File: config.mk
export PLATFORM = asap7
export DESIGN_NAME = stream_frame_ctrl_flat
export DESIGN_NICKNAME = d
export VERILOG_FILES = /design/src/rtl/stream_frame_ctrl_if.sv /design/src/rtl/stream_frame_ctrl.sv /design/src/flat_wrapper.sv
export SDC_FILE = /design/constraint.sdc
export NUM_CORES = 1
export LEC_CHECK = 0
export BUFFER_PORTS_ARGS = -buffer_cell BUFx2_ASAP7_75t_R
export CAP_MARGIN = 20
export CORE_UTILIZATION = 60
export CORNER = BC
export CTS_BUF_LIST = BUFx16f_ASAP7_75t_R
export DETAILED_ROUTE_END_ITERATION = 8
export GPL_TIMING_DRIVEN = 0
export PLACE_DENSITY_LB_ADDON = 0.08
export SETUP_SLACK_MARGIN = 30.0
export SYNTH_ARGS = -nofsm -noshare
export SYNTH_HDL_FRONTEND = slang
export SYNTH_SLANG_ARGS = --single-unit
File: constraint.sdc
# times in ps, capacitances in fF
create_clock -name clk -period 470 [get_ports clk]
set_clock_uncertainty 20 [all_clocks]
set_input_delay 94 -clock clk [delete_from_list [all_inputs] [get_ports clk]]
set_output_delay 94 -clock clk [all_outputs]
set_load 5 [all_outputs]
File: src/rtl/stream_frame_ctrl_if.sv
// Signal bundle shared by the byte streamer, the frame controller and the payload consumer.
// slave is the controller's view; master is the surrounding environment's view.
interface stream_frame_ctrl_if;
    logic       enable;
    logic       bit_strobe;
    logic       shift_enable;
    logic [7:0] rx_byte;
    logic       rx_byte_ready;
    logic [7:0] out_data;
    logic       out_valid;
    logic       out_ready;
    logic       out_last;
    logic       frame_done;
    logic       frame_err;
    logic [1:0] err_code;
    logic       busy;

    modport slave (
        input  enable, bit_strobe, rx_byte, rx_byte_ready, out_ready,
        output shift_enable, out_data, out_valid, out_last,
        frame_done, frame_err, err_code, busy
    );

    modport master (
        output enable, bit_strobe, rx_byte, rx_byte_ready, out_ready,
        input  shift_enable, out_data, out_valid, out_last,
        frame_done, frame_err, err_code, busy
    );
endinterface

File: src/rtl/stream_frame_ctrl.sv
// Frame parser for the serial-to-parallel streamer: SYNC, LEN, LEN payload bytes, CSUM.
// Payload is cut through a small FIFO to a valid/ready consumer, tagged with end-of-frame.
//
//   state     | meaning
//   ----------+-------------------------------------------------
//   S_HUNT    | waiting for SYNC_BYTE, all other bytes ignored
//   S_LEN     | next byte is the payload length
//   S_PAYLOAD | forwarding payload bytes into the FIFO
//   S_CSUM    | next byte closes the frame (sum of LEN+payload+CSUM == 0)
module stream_frame_ctrl #(
    parameter logic [7:0] SYNC_BYTE  = 8'hA5,
    parameter int         MAX_LEN    = 16,
    parameter int         FIFO_DEPTH = 4
) (
    input  logic               clk,
    input  logic               rst,
    stream_frame_ctrl_if.slave sfc
);

    localparam int AW = $clog2(FIFO_DEPTH);
    localparam int CW = AW + 1;

    typedef enum logic [1:0] {
        S_HUNT    = 2'd0,
        S_LEN     = 2'd1,
        S_PAYLOAD = 2'd2,
        S_CSUM    = 2'd3
    } state_t;

    state_t         r_state;
    logic [7:0]     r_cnt;
    logic [7:0]     r_csum;
    logic           r_frame_done;
    logic           r_frame_err;
    logic [1:0]     r_err_code;

    logic [7:0]     r_mem_data [FIFO_DEPTH];
    logic           r_mem_last [FIFO_DEPTH];
    logic [AW-1:0]  r_wr_ptr;
    logic [AW-1:0]  r_rd_ptr;
    logic [CW-1:0]  r_count;

    logic           w_valid;
    logic           w_pop;
    logic           w_byte;
    logic           w_room;
    logic           w_push;
    logic [7:0]     w_sum;

    assign w_valid = (r_count != '0);
    assign w_pop   = w_valid && sfc.out_ready;
    assign w_byte  = sfc.enable && sfc.rx_byte_ready;
    // A full FIFO still takes a byte when the head leaves in the same cycle.
    assign w_room  = (r_count < CW'(FIFO_DEPTH)) || w_pop;
    assign w_push  = w_byte && (r_state == S_PAYLOAD) && w_room;
    assign w_sum   = r_csum + sfc.rx_byte;

    assign sfc.shift_enable = sfc.enable && sfc.bit_strobe;
    assign sfc.out_valid    = w_valid;
    assign sfc.out_data     = w_valid ? r_mem_data[r_rd_ptr] : 8'h00;
    assign sfc.out_last     = w_valid ? r_mem_last[r_rd_ptr] : 1'b0;
    assign sfc.frame_done   = r_frame_done;
    assign sfc.frame_err    = r_frame_err;
    assign sfc.err_code     = r_err_code;
    assign sfc.busy         = (r_state != S_HUNT);

    always_ff @(posedge clk) begin
        if (w_push) begin
            r_mem_data[r_wr_ptr] <= sfc.rx_byte;
            r_mem_last[r_wr_ptr] <= (r_cnt == 8'd1);
        end
    end

    always_ff @(posedge clk or posedge rst) begin
        if (rst) begin
            r_wr_ptr <= '0;
            r_rd_ptr <= '0;
            r_count  <= '0;
        end else begin
            if (w_push) r_wr_ptr <= r_wr_ptr + AW'(1);
            if (w_pop)  r_rd_ptr <= r_rd_ptr + AW'(1);
            if (w_push && !w_pop)
                r_count <= r_count + CW'(1);
            else if (!w_push && w_pop)
                r_count <= r_count - CW'(1);
        end
    end

    always_ff @(posedge clk or posedge rst) begin
        if (rst) begin
            r_state      <= S_HUNT;
            r_cnt        <= 8'h00;
            r_csum       <= 8'h00;
            r_frame_done <= 1'b0;
            r_frame_err  <= 1'b0;
            r_err_code   <= 2'b00;
        end else begin
            r_frame_done <= 1'b0;
            r_frame_err  <= 1'b0;
            // Dropping enable abandons the frame; the FIFO keeps what it already holds.
            if (!sfc.enable) begin
                r_state <= S_HUNT;
            end else if (sfc.rx_byte_ready) begin
                case (r_state)
                    S_HUNT: begin
                        if (sfc.rx_byte == SYNC_BYTE) r_state <= S_LEN;
                    end
                    S_LEN: begin
                        r_cnt  <= sfc.rx_byte;
                        r_csum <= sfc.rx_byte;
                        if (sfc.rx_byte > 8'(MAX_LEN)) begin
                            r_frame_err <= 1'b1;
                            r_err_code  <= 2'b01;
                            r_state     <= S_HUNT;
                        end else if (sfc.rx_byte == 8'h00) begin
                            r_state <= S_CSUM;
                        end else begin
                            r_state <= S_PAYLOAD;
                        end
                    end
                    S_PAYLOAD: begin
                        if (w_room) begin
                            r_csum <= w_sum;
                            r_cnt  <= r_cnt - 8'd1;
                            if (r_cnt == 8'd1) r_state <= S_CSUM;
                        end else begin
                            r_frame_err <= 1'b1;
                            r_err_code  <= 2'b11;
                            r_state     <= S_HUNT;
                        end
                    end
                    S_CSUM: begin
                        if (w_sum == 8'h00) begin
                            r_frame_done <= 1'b1;
                        end else begin
                            r_frame_err <= 1'b1;
                            r_err_code  <= 2'b10;
                        end
                        r_state <= S_HUNT;
                    end
                    default: r_state <= S_HUNT;
                endcase
            end
        end
    end

endmodule

File: src/flat_wrapper.sv
// flat-port wrapper written by rule: the top's interface ports become plain ports
module stream_frame_ctrl_flat 
#(
    parameter logic [7:0] SYNC_BYTE  = 8'hA5,
    parameter int         MAX_LEN    = 16,
    parameter int         FIFO_DEPTH = 4
)
  (clk, rst, sfc_enable, sfc_bit_strobe, sfc_rx_byte, sfc_rx_byte_ready, sfc_out_ready, sfc_shift_enable, sfc_out_data, sfc_out_valid, sfc_out_last, sfc_frame_done, sfc_frame_err, sfc_err_code, sfc_busy);
  stream_frame_ctrl_if sfc_i ();
  input  logic clk;
  input  logic rst;
  input wire logic [$bits(sfc_i.enable)-1:0] sfc_enable;
  input wire logic [$bits(sfc_i.bit_strobe)-1:0] sfc_bit_strobe;
  input wire logic [$bits(sfc_i.rx_byte)-1:0] sfc_rx_byte;
  input wire logic [$bits(sfc_i.rx_byte_ready)-1:0] sfc_rx_byte_ready;
  input wire logic [$bits(sfc_i.out_ready)-1:0] sfc_out_ready;
  output wire logic [$bits(sfc_i.shift_enable)-1:0] sfc_shift_enable;
  output wire logic [$bits(sfc_i.out_data)-1:0] sfc_out_data;
  output wire logic [$bits(sfc_i.out_valid)-1:0] sfc_out_valid;
  output wire logic [$bits(sfc_i.out_last)-1:0] sfc_out_last;
  output wire logic [$bits(sfc_i.frame_done)-1:0] sfc_frame_done;
  output wire logic [$bits(sfc_i.frame_err)-1:0] sfc_frame_err;
  output wire logic [$bits(sfc_i.err_code)-1:0] sfc_err_code;
  output wire logic [$bits(sfc_i.busy)-1:0] sfc_busy;
  assign sfc_i.enable = sfc_enable;
  assign sfc_i.bit_strobe = sfc_bit_strobe;
  assign sfc_i.rx_byte = sfc_rx_byte;
  assign sfc_i.rx_byte_ready = sfc_rx_byte_ready;
  assign sfc_i.out_ready = sfc_out_ready;
  assign sfc_shift_enable = sfc_i.shift_enable;
  assign sfc_out_data = sfc_i.out_data;
  assign sfc_out_valid = sfc_i.out_valid;
  assign sfc_out_last = sfc_i.out_last;
  assign sfc_frame_done = sfc_i.frame_done;
  assign sfc_frame_err = sfc_i.frame_err;
  assign sfc_err_code = sfc_i.err_code;
  assign sfc_busy = sfc_i.busy;
  stream_frame_ctrl #(.SYNC_BYTE(SYNC_BYTE), .MAX_LEN(MAX_LEN), .FIFO_DEPTH(FIFO_DEPTH)) u_core (.clk(clk), .rst(rst), .sfc(sfc_i));
endmodule
==> summary.txt, run 1 <==
Status
  – Outcome: complete, no violations

Drt
  – M3 wire length: around 600 µm
  – DR iter-0 viols: approximately 110
  – Via total after detailed routing: 4,215
  – # DRC: 0
  – Avg Vias per Cell: between 7 and 8
  – Routed wire length: 1140 µm
  – Highest metal used: M5
  – DR WL/cell: 1.91 µm
  – M4 WL: 93 µm
  – Wl on M2: 414 µm
  – Post-route ant nets: 0
  – Drt pass-1 iters: 4

STA
  – Final period utilization: 80.1%
  – Unrepaired setup endpoints after global routing: false
  – Slew margin rel.: a little over 40%
  – Worst Max-Slew Pin Slew: 191 ps
  – Setup TNS: 0 ps
  – Final Hold Slack: 19.4 ps
  – Min Tclk post-route: 376 ps
  – Highest Clock Rate: between 2 and 3 GHz
  – Max-slew violations: 0
  – Setup WS post-layout: between 90 and 100 ps
  – Final hold violations: 0
  – Endpoints failing setup: 0

Placement
  – Place WS: 61.1 ps
  – IO buf count: 26
  – Global placer's final weighted congestion: 0.527
  – Dpl hpwl: 832 µm

Setup path
  – R2r startpoint: u_core.r_csum[0]
  – Worst setup path end: u_core.sfc.err_code[0]
  – Crit path max-delay family: simple AND/OR/NAND/NOR gates
  – Critical-path cell with the highest stage delay: OR5x1
  – Cell depth of the worst setup path: 11
  – Crit-path cells: BUFx2 > BUFx2 > AND2x2 > FAx1 > INVx1 > MAJx2 > MAJx2 > XOR2x2 > OR4x1 > OR5x1 > OA211x2
  – Max FO, Critical Path: 10
  – Critical path required time: ~480 ps
  – Crit start category: input port
  – Crit path from: sfc_rx_byte[0]
  – Crit path DAT: around 390 ps
  – Worst Setup End Kind: flip-flop
  – Reg2reg setup slack: 135 ps
  – Worst R2R End: u_core.sfc.err_code[0]
  – WS Path Type: input port to flip-flop
  – Buf+Inv Stages, Crit Path: 3
  – Reg2reg path depth: 10
  – Slowest stage delay, CP: between 30 and 40 ps

Yosys
  – Predominant post-synthesis flop cell: DFFHQNx1
  – Synth unique cells: 38
  – Post-synth ARST share: 44.6%
  – Share of the synthesized area in the top cell type: between 10% and 20%
  – Sequential share of the synthesized area: between 30% and 40%
  – Syn Inst Count: between 400 and 500
  – Mapped cell area: approximately 58 µm²
  – Ranking of synthesized cells by area: DFFASRHQNx1 19%, DFFHQNx1 18%, AO21x1 9.3%
  – Ys Warns: 1
  – Synthesized area per cell: 0.126 µm²
  – Synth Register Bits: 65
  – Leading area contributor after synthesis: DFFASRHQNx1

GRT
  – Total gr overflow: 0
  – Largest net degree at the start of global routing: 30
  – All-Layer GR Usage: between 10% and 20%
  – First-pass GRT wire length: between 1500 and 2000 µm
  – Vias in the first global route: approximately 3,800

Pwr
  – Max VDD drop: roughly 6500 µV
  – Switching Share: 36.0%
  – Lkg Pwr: ~0.038 µW
  – Logic pwr share: 45.5%
  – Design Power: 1340 µW
  – Power Dens Cells: 20,200 nW/µm²
  – Psw: 481 µW
  – Internal power: 856 µW
  – Seq pwr share: roughly a third
  – Clock power frac: 21.5%

Cells and area
  – Area Growth Syn to Fin: 15.0%
  – Commonest non-fill, non-tap cell in the layout: AO21x1
  – Layout filler cell count: 478
  – Final Util: between 70% and 80%
  – Antenna diodes: 0
  – Share of cells above drive strength 1: between 30% and 40%
  – NumNets Final: 536
  – Most frequent cells in the layout: 61 x AO21x1, 55 x INVx1, 51 x BUFx2

Floorplan
  – Initial Utilization: 62.6%
  – Die footprint: 139 µm²
  – Row count: 35
  – Core Area: between 90 and 100 µm²
  – Number of I/O pins: 30
  – Die Ht: 11.8 µm
  – Die Width: 11.8 µm

Clocking
  – Number of CTS-inserted buffers: 9
  – Clock Pin Slew Worst Setup and Hold Paths: around 9.3 ps
  – Post-cts sizing count: 0
  – Hold_buf cts: 0
  – Clk sinks: 65
  – CTS max path bufs: 2
  – CTS tree: built
  – Root Driver: BUFx16f
  – CTS HTree Levels: 3
  – Post-CTS Setup Bufs: 0
  – Clock Latency Late Sink: around 37 ps

Job
  – Max-cap violation count: 0

Min path
  – Worst min-delay path category: flip-flop to flip-flop
==> power groups by stage <==
stage	Clock [µW]	Combinational, µW	Sequential [µW]
global placement	0	598	444
detailed placement	0	604	445
floorplan	0	529	435
global route	296	631	447
finish	287	608	441
CTS	289	606	441
==> layer usage <==
metal / global-route usage [%] / vias to the layer above
M1: - / 1636
M2: 22.0 / 2308
M3: 22.5 / 240
M4: 2.18 / 31
M5: 3.10 / 0
M6: 0 / 0
M7: 0 / -
==> worst register-to-register path, stage by stage, from the launching register on <==
cell and delay [ps]:
DFFASRHQNx1 44, INVx1 15, AND2x2 23, FAx1 34, INVx1 22, MAJx2 28, MAJx2 25, XOR2x2 20
OR4x1 34, OR5x1 35, OA211x2 27
==> sequential cells by signal, summed over array words and instances, names as in the netlist <==
register	cells
u_core.r_state	2
u_core.r_csum	8
u_core.r_mem_last	4
u_core.r_mem_data	32
u_core.r_rd_ptr	2
u_core.sfc.frame_err	1
u_core.sfc.err_code	2
u_core.r_count	3
u_core.r_cnt	8
u_core.sfc.frame_done	1
u_core.r_wr_ptr	2
==> cells by family (layout without fill, tap and decap cells) <==
family          Yosys count  count (layout)  synth area share, %
compound gates          142             142                 26.1
fa+ha+maj                 6               6                 1.62
simple gates            136             136                 21.5
xor+xnor                 16              16                 4.49
buf+inv                  89             131                 8.87
flops                    65              65                 37.4
other cells               1              29               0.0760
==> final cells by class <==
cell class                      instances  area, µm²  share of cell area, %
Clock inverter                          7      0.569                  0.860
Buffer                                 32       2.55                   3.86
Tap cell                               70       2.04                   3.09
Sequential cell                        65       21.5                   32.5
Tie cell                               29       1.27                   1.92
Clock buffer                            9       2.89                   4.36
Multi-Input combinational cell        300       30.9                   46.7
Inverter                               57       2.55                   3.86
Timing Repair Buffer                   26       1.90                   2.87
==> per-stage QoR <==
stage | std cells | instance area (µm²)
2_1_floorplan | 483 | 58.8
3_3_place_gp | 579 | 62.7
3_5_place_dp | 579 | 62.7
4_1_cts | 595 | 66.1
5_1_grt | 595 | 66.1
6_report | 595 | 66.1
==> Yosys cell counts, drive strengths merged (8+ instances only) <==
| cell | count |
|---|---|
| OR3 | 12 |
| OA21 | 21 |
| DFFASRHQN | 29 |
| OA211 | 29 |
| INV | 57 |
| NAND2 | 30 |
| BUF | 32 |
| DFFHQN | 36 |
| AND3 | 17 |
| XNOR2 | 12 |
| NOR2 | 46 |
| AOI21 | 8 |
| AND2 | 11 |
| AO21 | 61 |
==> worst min-delay path by stage <==
stage / start / end / slack [ps] / cells after the start
after floorplan: u_core.r_csum[1] / u_core.r_csum[1] / 18 / 1
after global placement: u_core.r_csum[1] / u_core.r_csum[1] / 19 / 1
after detailed placement: u_core.r_csum[1] / u_core.r_csum[1] / 20 / 1
after CTS: u_core.r_csum[1] / u_core.r_csum[1] / 20 / 1
after global routing: u_core.r_csum[1] / u_core.r_csum[1] / 21 / 1
final: u_core.r_csum[1] / u_core.r_csum[1] / 19 / 1
Note: power is estimated with default switching activity, not from simulation.
==> run 2, diff against run 1 <==
--- a/config.mk
+++ b/config.mk
@@ -5,9 +5,10 @@
 export SDC_FILE = /design/constraint.sdc
 export NUM_CORES = 1
 export LEC_CHECK = 0
+export ABC_AREA = 1
 export BUFFER_PORTS_ARGS = -buffer_cell BUFx2_ASAP7_75t_R
 export CAP_MARGIN = 20
-export CORE_UTILIZATION = 60
+export CORE_UTILIZATION = 55
 export CORNER = BC
 export CTS_BUF_LIST = BUFx16f_ASAP7_75t_R
 export DETAILED_ROUTE_END_ITERATION = 8
==> constraint.sdc (replaced) <==
# times in ps, capacitances in fF
create_clock -name clk -period 320 [get_ports clk]
set_clock_uncertainty 20 [all_clocks]
set_input_delay 64 -clock clk [delete_from_list [all_inputs] [get_ports clk]]
set_output_delay 64 -clock clk [all_outputs]
set_load 5 [all_outputs]
==> run 2 against run 1 <==
First-iteration DRC count shrank 35%. Combinational power is 33% higher. Area after synthesis up 5.3%. Hold slack barely moved. Critical path depth is 4 lower. Largest power group unchanged.
==> summary.txt, run 2 <==
Setup path
  – Slowest stage delay, CP: 38 ps (+3 ps)
  – WS Path Type: flip-flop to output pin
  – Worst R2R End: u_core.sfc.err_code[1]
  – Crit path DAT: 198 ps (-188 ps)
  – Worst Setup End Kind: output pin
  – Reg2reg path depth: 12 (+2)
  – Critical path required time: 236 ps (-244 ps)
  – Crit-path cells: BUFx2 > INVx1 > BUFx3 > AO21x1 > AO21x1 > AOI21x1 > BUFx2
  – Buf+Inv Stages, Crit Path: 4 (+1)
  – R2r startpoint: u_core.r_csum[1]
  – Max FO, Critical Path: 10 (unchanged)
  – Crit start category: flip-flop
  – Critical-path cell with the highest stage delay: DFFASRHQNx1
  – Reg2reg setup slack: 51 ps (-84 ps)
  – Crit path max-delay family: buffers and inverters

GRT
  – Total gr overflow: 0 (unchanged)
  – First-pass GRT wire length: 1820 µm (-0.49%)
  – Largest net degree at the start of global routing: 30 (unchanged)
  – Vias in the first global route: 3,798 (-0.89%)
  – All-Layer GR Usage: 9.27% (-0.98 points)

Pwr
  – Power Dens Cells: 24,500 nW/µm² (+21%)
  – Max VDD drop: 11,900 µV (+83%)
  – Lkg Pwr: 0.0421 µW (+11%)

Yosys
  – Syn Inst Count: 463 (+1.8%)
  – Mapped cell area: 60.6 µm² (+5.3%)
  – Share of the synthesized area in the top cell type: 18.1% (-0.97 points)
  – Leading area contributor after synthesis: DFFASRHQNx1
  – Post-synth top cells: 83 x AO21x1, 63 x NOR2x1, 39 x INVx1, 39 x NAND2x1, 36 x DFFHQNx1
  – Ys Warns: 1 (unchanged)
  – Count leader, synth: AO21x1
  – Synth unique cells: 38 (unchanged)
  – Ranking of synthesized cells by area: DFFASRHQNx1 18%, DFFHQNx1 17%, AO21x1 12%
  – Post-synth ARST share: 44.6% (unchanged)
  – Synth Register Bits: 65 (unchanged)
  – Predominant post-synthesis flop cell: DFFHQNx1
  – Synthesized area per cell: 0.131 µm² (+3.5%)
  – Sequential share of the synthesized area: 35.5% (-1.9 points)

Clocking
  – Number of CTS-inserted buffers: 9 (unchanged)
  – CTS tree: built
  – CTS HTree Levels: 3 (unchanged)
  – Clock Pin Slew Worst Setup and Hold Paths: 9 ps (about the same)
  – CTS max path bufs: 2 (unchanged)
  – Clock Latency Late Sink: 38 ps (about the same)
  – Hold_buf cts: 0 (unchanged)
  – Root Driver: BUFx16f
  – Clk sinks: 65 (unchanged)

Cells and area
  – Most frequent cells in the layout: 83 x AO21x1, 63 x NOR2x1, 39 x NAND2x1
  – Top reg by flops: u_core.r_mem_data
  – Area Growth Syn to Fin: 15.8%
  – NumNets Final: 543 (+1.3%)
  – Layout filler cell count: 557 (+17%)
  – Max reg flops: 32 (unchanged)
  – Commonest non-fill, non-tap cell in the layout: AO21x1
  – Share of cells above drive strength 1: 24.6% (-6.8 points)
  – Antenna diodes: 0 (unchanged)
  – Largest regs: u_core.r_mem_data (32), u_core.r_cnt (8), u_core.r_csum (8)

STA
  – Min Tclk post-route: about 280 ps
  – Final Hold Slack: 19.4 ps (-0.0425 ps)
  – Final period utilization: 88.2%
  – Unrepaired setup endpoints after global routing: false
  – Endpoints failing setup: 0 (unchanged)
  – Slew margin rel.: 44.5% (+4.2 points)
  – Worst Max-Slew Pin Slew: 178 ps (-13.4 ps)
  – Highest Clock Rate: 3.54 GHz
  – Final hold violations: 0 (unchanged)
  – Max-slew violations: 0 (unchanged)
  – Setup TNS: 0 ps (unchanged)

Min path
  – Hold path start: u_core.sfc.err_code[0]
  – Hold worst-path end: u_core.sfc.err_code[0]
  – Hold depth: 1 (unchanged)
  – Worst min-delay path category: flip-flop to flip-flop

Drt
  – Drt pass-1 iters: 3 (-1)
  – Avg Vias per Cell: 6.68 (-5.6%)
  – Via total after detailed routing: 4,064 (-3.6%)
  – DR WL/cell: 1.82 µm (-4.6%)
  – DR iter-0 viols: 71 (-35%)
  – Routed wire length: 1110 µm (-2.5%)
  – Post-route ant nets: 0 (unchanged)
  – # DRC: 0 (unchanged)

Placement
  – IO buf count: 23 (-12%)
  – Global placer's final weighted congestion: 0.538 (+2.2%)
  – Dpl hpwl: 837 µm (+0.56%)

Floorplan
  – Die footprint: 156 µm² (+12%)
  – Core Area: 107 µm² (+16%)
  – Initial Utilization: 56.7% (-6.0 points)
  – Die Ht: 12.5 µm (+6.0%)
  – Row count: 38 (+8.6%)
  – Die Width: 12.5 µm (+6.0%)
  – Number of I/O pins: 30 (unchanged)

Job
  – Max-cap violation count: 0 (unchanged)

Status
  – Outcome: complete, no violations
run 2: changes by cell type after synthesis, sizes merged, moves of 8 or more:
cell	delta
OR3	-12
OA21	-12
NAND2	+13
AOI22	+9
AO21	+22
AOI21	+12
OAI21	+17
NOR2	+22
OA211	-28
INV	-8
XOR2	+12
run 2: how the worst max path moves through the flow:
stage	from	cells after the start	endpoint	slack [ps]
finish	u_core.r_rd_ptr[0]	7	sfc_out_data[5]	38
global route	u_core.r_rd_ptr[0]	7	sfc_out_data[5]	30
CTS	u_core.r_rd_ptr[0]	7	sfc_out_data[5]	31
detailed placement	sfc_rx_byte[0]	13	u_core.sfc.err_code[1]	1
global placement	sfc_rx_byte[0]	13	u_core.sfc.err_code[1]	0.9
floorplan	sfc_rx_byte[0]	13	u_core.sfc.err_code[1]	27
run 2: layout make-up:
cell class | instances | area, µm² | share of cell area, %
repair buffers | 25 | 1.91 | 2.72
well taps | 76 | 2.22 | 3.16
clock inverters | 6 | 0.773 | 1.10
plain buffers | 25 | 3.02 | 4.30
tie cells | 29 | 1.27 | 1.81
flip-flops and latches | 65 | 21.5 | 30.6
multi-input cells | 323 | 33.9 | 48.3
clock buffers | 10 | 3.21 | 4.57
inverters | 49 | 2.42 | 3.45
run 2: worst register-to-register path, delay by kind of cell (launching register included):
| family | cells | stage delay [ps] |
|---|---|---|
| AND/OR/NAND/NOR | 5 | 59 |
| adder cells (fa/ha/maj) | 1 | 46 |
| flip-flops | 1 | 55 |
| AO/OA/AOI/OAI | 3 | 28 |
| buffers and inverters | 3 | 46 |
run 2: repair_timing:
item | 4_1_cts | 5_1_grt
resized for setup | 1 | 2
gates cloned | 0 | 0
endpoints found under the setup margin | 12 | 10
setup buffers | 1 | 1
pin swaps | 1 | 1
run 2: routing by layer:
layer | share of wire, % | vias to the layer above | wire (µm) | track usage [%]
M5 | 2.3 | 0 | 25 | 2.57
M3 | 47 | 197 | 524 | 17.5
M2 | 42 | 2237 | 461 | 22.5
M7 | 0 | - | 0 | 0
M6 | 0 | 0 | 0 | 0
M1 | - | 1601 | - | -
M4 | 8.8 | 29 | 97 | 2.96
run 2: logic make-up (layout without fill, tap and decap cells):
logic type      count (synthesis)  after routing  share of synthesized area, %
compound gates                149            149                          25.2
xor+xnor                       25             25                          6.71
fa+ha+maj                       2              2                         0.674
buf+inv                        74            115                          8.57
flops                          65             65                          35.5
other cells                     1             29                        0.0722
simple gates                  147            147                          23.3
run 2: report_power, final:
part	internal, µW	switching, µW
Combinational	354	456
Sequential	388	60.4
Clock	296	163
Total	1040	679
run 2: stage by stage:
step	power, µW	instances	instance area [µm²]	util, %	setup slack [ps]
6_report	1720	608	70.2	65.6	37.8
3_3_place_gp	1250	590	65.9	61.6	0.864
2_1_floorplan	1150	491	62.0	-	27.5
3_5_place_dp	1250	590	65.9	61.6	1.18
5_1_grt	1770	608	70.2	65.6	30.4
4_1_cts	1710	607	70.1	65.5	30.7
==> run 3, diff against run 2 <==
--- a/config.mk
+++ b/config.mk
@@ -8,11 +8,12 @@
 export ABC_AREA = 1
 export BUFFER_PORTS_ARGS = -buffer_cell BUFx2_ASAP7_75t_R
 export CAP_MARGIN = 20
-export CORE_UTILIZATION = 55
+export CORE_UTILIZATION = 60
 export CORNER = BC
 export CTS_BUF_LIST = BUFx16f_ASAP7_75t_R
 export DETAILED_ROUTE_END_ITERATION = 8
 export GPL_TIMING_DRIVEN = 0
+export MAX_ROUTING_LAYER = M5
 export PLACE_DENSITY_LB_ADDON = 0.08
 export SETUP_SLACK_MARGIN = 30.0
 export SYNTH_ARGS = -nofsm -noshare
==> constraint.sdc (replaced) <==
# times in ps, capacitances in fF
create_clock -name clk -period 290 [get_ports clk]
set_clock_uncertainty 20 [all_clocks]
set_input_delay 58 -clock clk [delete_from_list [all_inputs] [get_ports clk]]
set_output_delay 58 -clock clk [all_outputs]
set_load 5 [all_outputs]
==> run 3 against run 2 <==
Global-route usage increased by 3.6 points. Flip-flop and latch count did not move. Final cell count increased by 0.99%. Clock power is 11% higher. Critical path depth shrank 1. Non-clock buffer count grew 10. Register-to-register slack worse by 16 ps. Largest power group unchanged. Highest routed layer unchanged.
==> summary.txt, run 3 (synthesized netlist as in run 2, its figures left out) <==
Drt
  – Avg Vias per Cell: 6.69 (about the same)
  – Post-route ant nets: 0 (unchanged)
  – Routed wire length: 1140 µm (+3.0%)
  – Wl on M2: 436 µm (-5.4%)
  – M3 wire length: 592 µm (+13%)
  – Drt pass-1 iters: 4 (+1)
  – Via total after detailed routing: 4,108 (+1.1%)
  – M4 WL: 85 µm (-12%)
  – DR WL/cell: 1.86 µm (+2.0%)
  – DR iter-0 viols: 75 (+5.6%)
  – # DRC: 0 (unchanged)

Clocking
  – Root Driver: BUFx16f
  – Clock Latency Late Sink: 38 ps (about the same)
  – CTS HTree Levels: 3 (unchanged)
  – CTS max path bufs: 2 (unchanged)
  – Number of CTS-inserted buffers: 9 (unchanged)
  – Clk sinks: 65 (unchanged)
  – CTS tree: built
  – Hold_buf cts: 0 (unchanged)
  – Clock Pin Slew Worst Setup and Hold Paths: 9 ps (about the same)

Setup path
  – Critical path required time: 212 ps (-24 ps)
  – Crit start category: flip-flop
  – WS Path Type: flip-flop to output pin
  – Max FO, Critical Path: 9 (-1)
  – Reg2reg path depth: 12 (unchanged)
  – Crit path DAT: 177 ps (-21 ps)
  – Worst Setup End Kind: output pin

Placement
  – Placed insts: 586 (-0.68%)
  – Global placer's final weighted congestion: 0.583 (+8.2%)
  – Dpl hpwl: 850 µm (+1.5%)
  – IO buf count: 23 (unchanged)

GRT
  – All-Layer GR Usage: 12.9% (+3.6 points)
  – Largest net degree at the start of global routing: 30 (unchanged)
  – First-pass GRT wire length: 1880 µm (+3.6%)
  – Vias in the first global route: 3,876 (+2.1%)
  – Total gr overflow: 0 (unchanged)

Floorplan
  – Core Area: 97.1 µm² (-9.2%)
  – Die footprint: 145 µm² (-7.0%)
  – Initial Utilization: 62.4% (+5.7 points)
  – Die Width: 12.0 µm (-3.6%)
  – Number of I/O pins: 30 (unchanged)
  – Die Ht: 12.0 µm (-3.6%)
  – Row count: 36 (-5.3%)

STA
  – Final Hold Slack: 18.5 ps (-0.945 ps)
  – Slew margin rel.: 45.1% (+0.64 points)
  – Max-slew violations: 0 (unchanged)
  – Final period utilization: approximately 90%
  – Endpoints failing setup: 0 (unchanged)
  – Setup TNS: 0 ps (unchanged)
  – Unrepaired setup endpoints after global routing: true
  – Min Tclk post-route: 255 ps
  – Highest Clock Rate: about 4 GHz
  – Final hold violations: 0 (unchanged)
  – Worst Max-Slew Pin Slew: 176 ps (-2.05 ps)

Status
  – Outcome: complete, no violations

Cells and area
  – Commonest non-fill, non-tap cell in the layout: AO21x1
  – Antenna diodes: 0 (unchanged)
  – Area Growth Syn to Fin: 18.1%
  – Most frequent cells in the layout: 83 x AO21x1, 63 x NOR2x1, 39 x NAND2x1
  – Max reg flops: 32 (unchanged)
  – NumNets Final: 553 (+1.8%)
  – Top reg by flops: u_core.r_mem_data
  – Non-filler cells, final: 614 (+0.99%)
  – Share of cells above drive strength 1: 26.2% (+1.6 points)
  – Largest regs: u_core.r_mem_data (32), u_core.r_cnt (8), u_core.r_csum (8)

Pwr
  – Max VDD drop: 11,500 µV (-2.9%)
  – Clock power frac: 25.6% (-1.1 points)
  – Seq pwr share: 24.8% (-1.3 points)
  – Logic pwr share: 49.6% (+2.4 points)
  – Psw: 771 µW (+13%)
  – Lkg Pwr: 0.0436 µW (+3.6%)
  – Power Dens Cells: 27,700 nW/µm² (+13%)
  – Switching Share: 38.8% (-0.73 points)
  – Internal power: 1210 µW (+17%)
  – Design Power: 1990 µW (+16%)

Job
  – Max-cap violation count: 0 (unchanged)

Min path
  – Worst min-delay path category: input port to flip-flop
  – Hold depth: 2 (+1)
run 3: cell count changes in the layout (fill, tap and decap cells not counted), sizes merged:
cell  change
BUF      +10
run 3: worst max-delay path, cell delays in order (launching register included):
cell	delay (ps)
DFFASRHQNx1	42
BUFx6f	17
BUFx6f	14
AO21x1	18
AO21x1	18
AOI21x1	9
BUFx3	18
run 3: power groups by stage:
| stage | logic [µW] | registers, µW | clock network [µW] |
|---|---|---|---|
| after detailed placement | 882 | 501 | 0 |
| after floorplan | 770 | 494 | 0 |
| after global routing | 1020 | 495 | 521 |
| after global placement | 875 | 499 | 0 |
| final | 985 | 492 | 508 |
| after CTS | 961 | 492 | 509 |
run 3: final cells by class:
class	instances	area [µm²]
buffer	25	3.35
clock buffer	10	3.21
clock inverter	6	0.787
fill	468	25.5
inverter	49	2.46
multi-input combinational	323	33.9
sequential	65	21.5
tap	72	2.10
tie	29	1.27
timing repair buffer	35	3.03
run 3: repair_timing:
item | CTS | global route
pin swaps | 1 | 5
gates cloned | 1 | 0
setup endpoints to repair | 13 | 8
gates resized for setup | 22 | 7
setup buffers | 8 | 3
run 3: metal layers:
layer | part of all wire, % | GRT usage, %
M3 | 52 | 21.1
M4 | 7.4 | 1.85
M2 | 38 | 22.4
M5 | 2.4 | 2.50
M7 | 0 | -
M6 | 0 | -
run 3: through the flow:
stage          cell area, µm²  util [%]  setup WS, ps
2_1_floorplan            62.0         -          3.46
3_3_place_gp             65.8      67.8         -25.0
3_5_place_dp             65.8      67.8         -24.0
4_1_cts                  71.1      73.2          30.1
5_1_grt                  71.6      73.7          23.8
6_report                 71.6      73.7          35.2
run 3: final timing paths:
kind / from / to / slack, ps
max: u_core.r_rd_ptr[0] / sfc_out_data[7] / 35
min: sfc_rx_byte[0] / u_core.r_mem_data[2][0] / 18
max reg2reg: u_core.r_csum[0] / u_core.sfc.err_code[1] / 35
min reg2reg: u_core.sfc.err_code[0] / u_core.sfc.err_code[0] / 20
max in group asynchronous: rst / u_core.r_csum[5] / 177
min in group asynchronous: rst / u_core.r_count[0] / 45
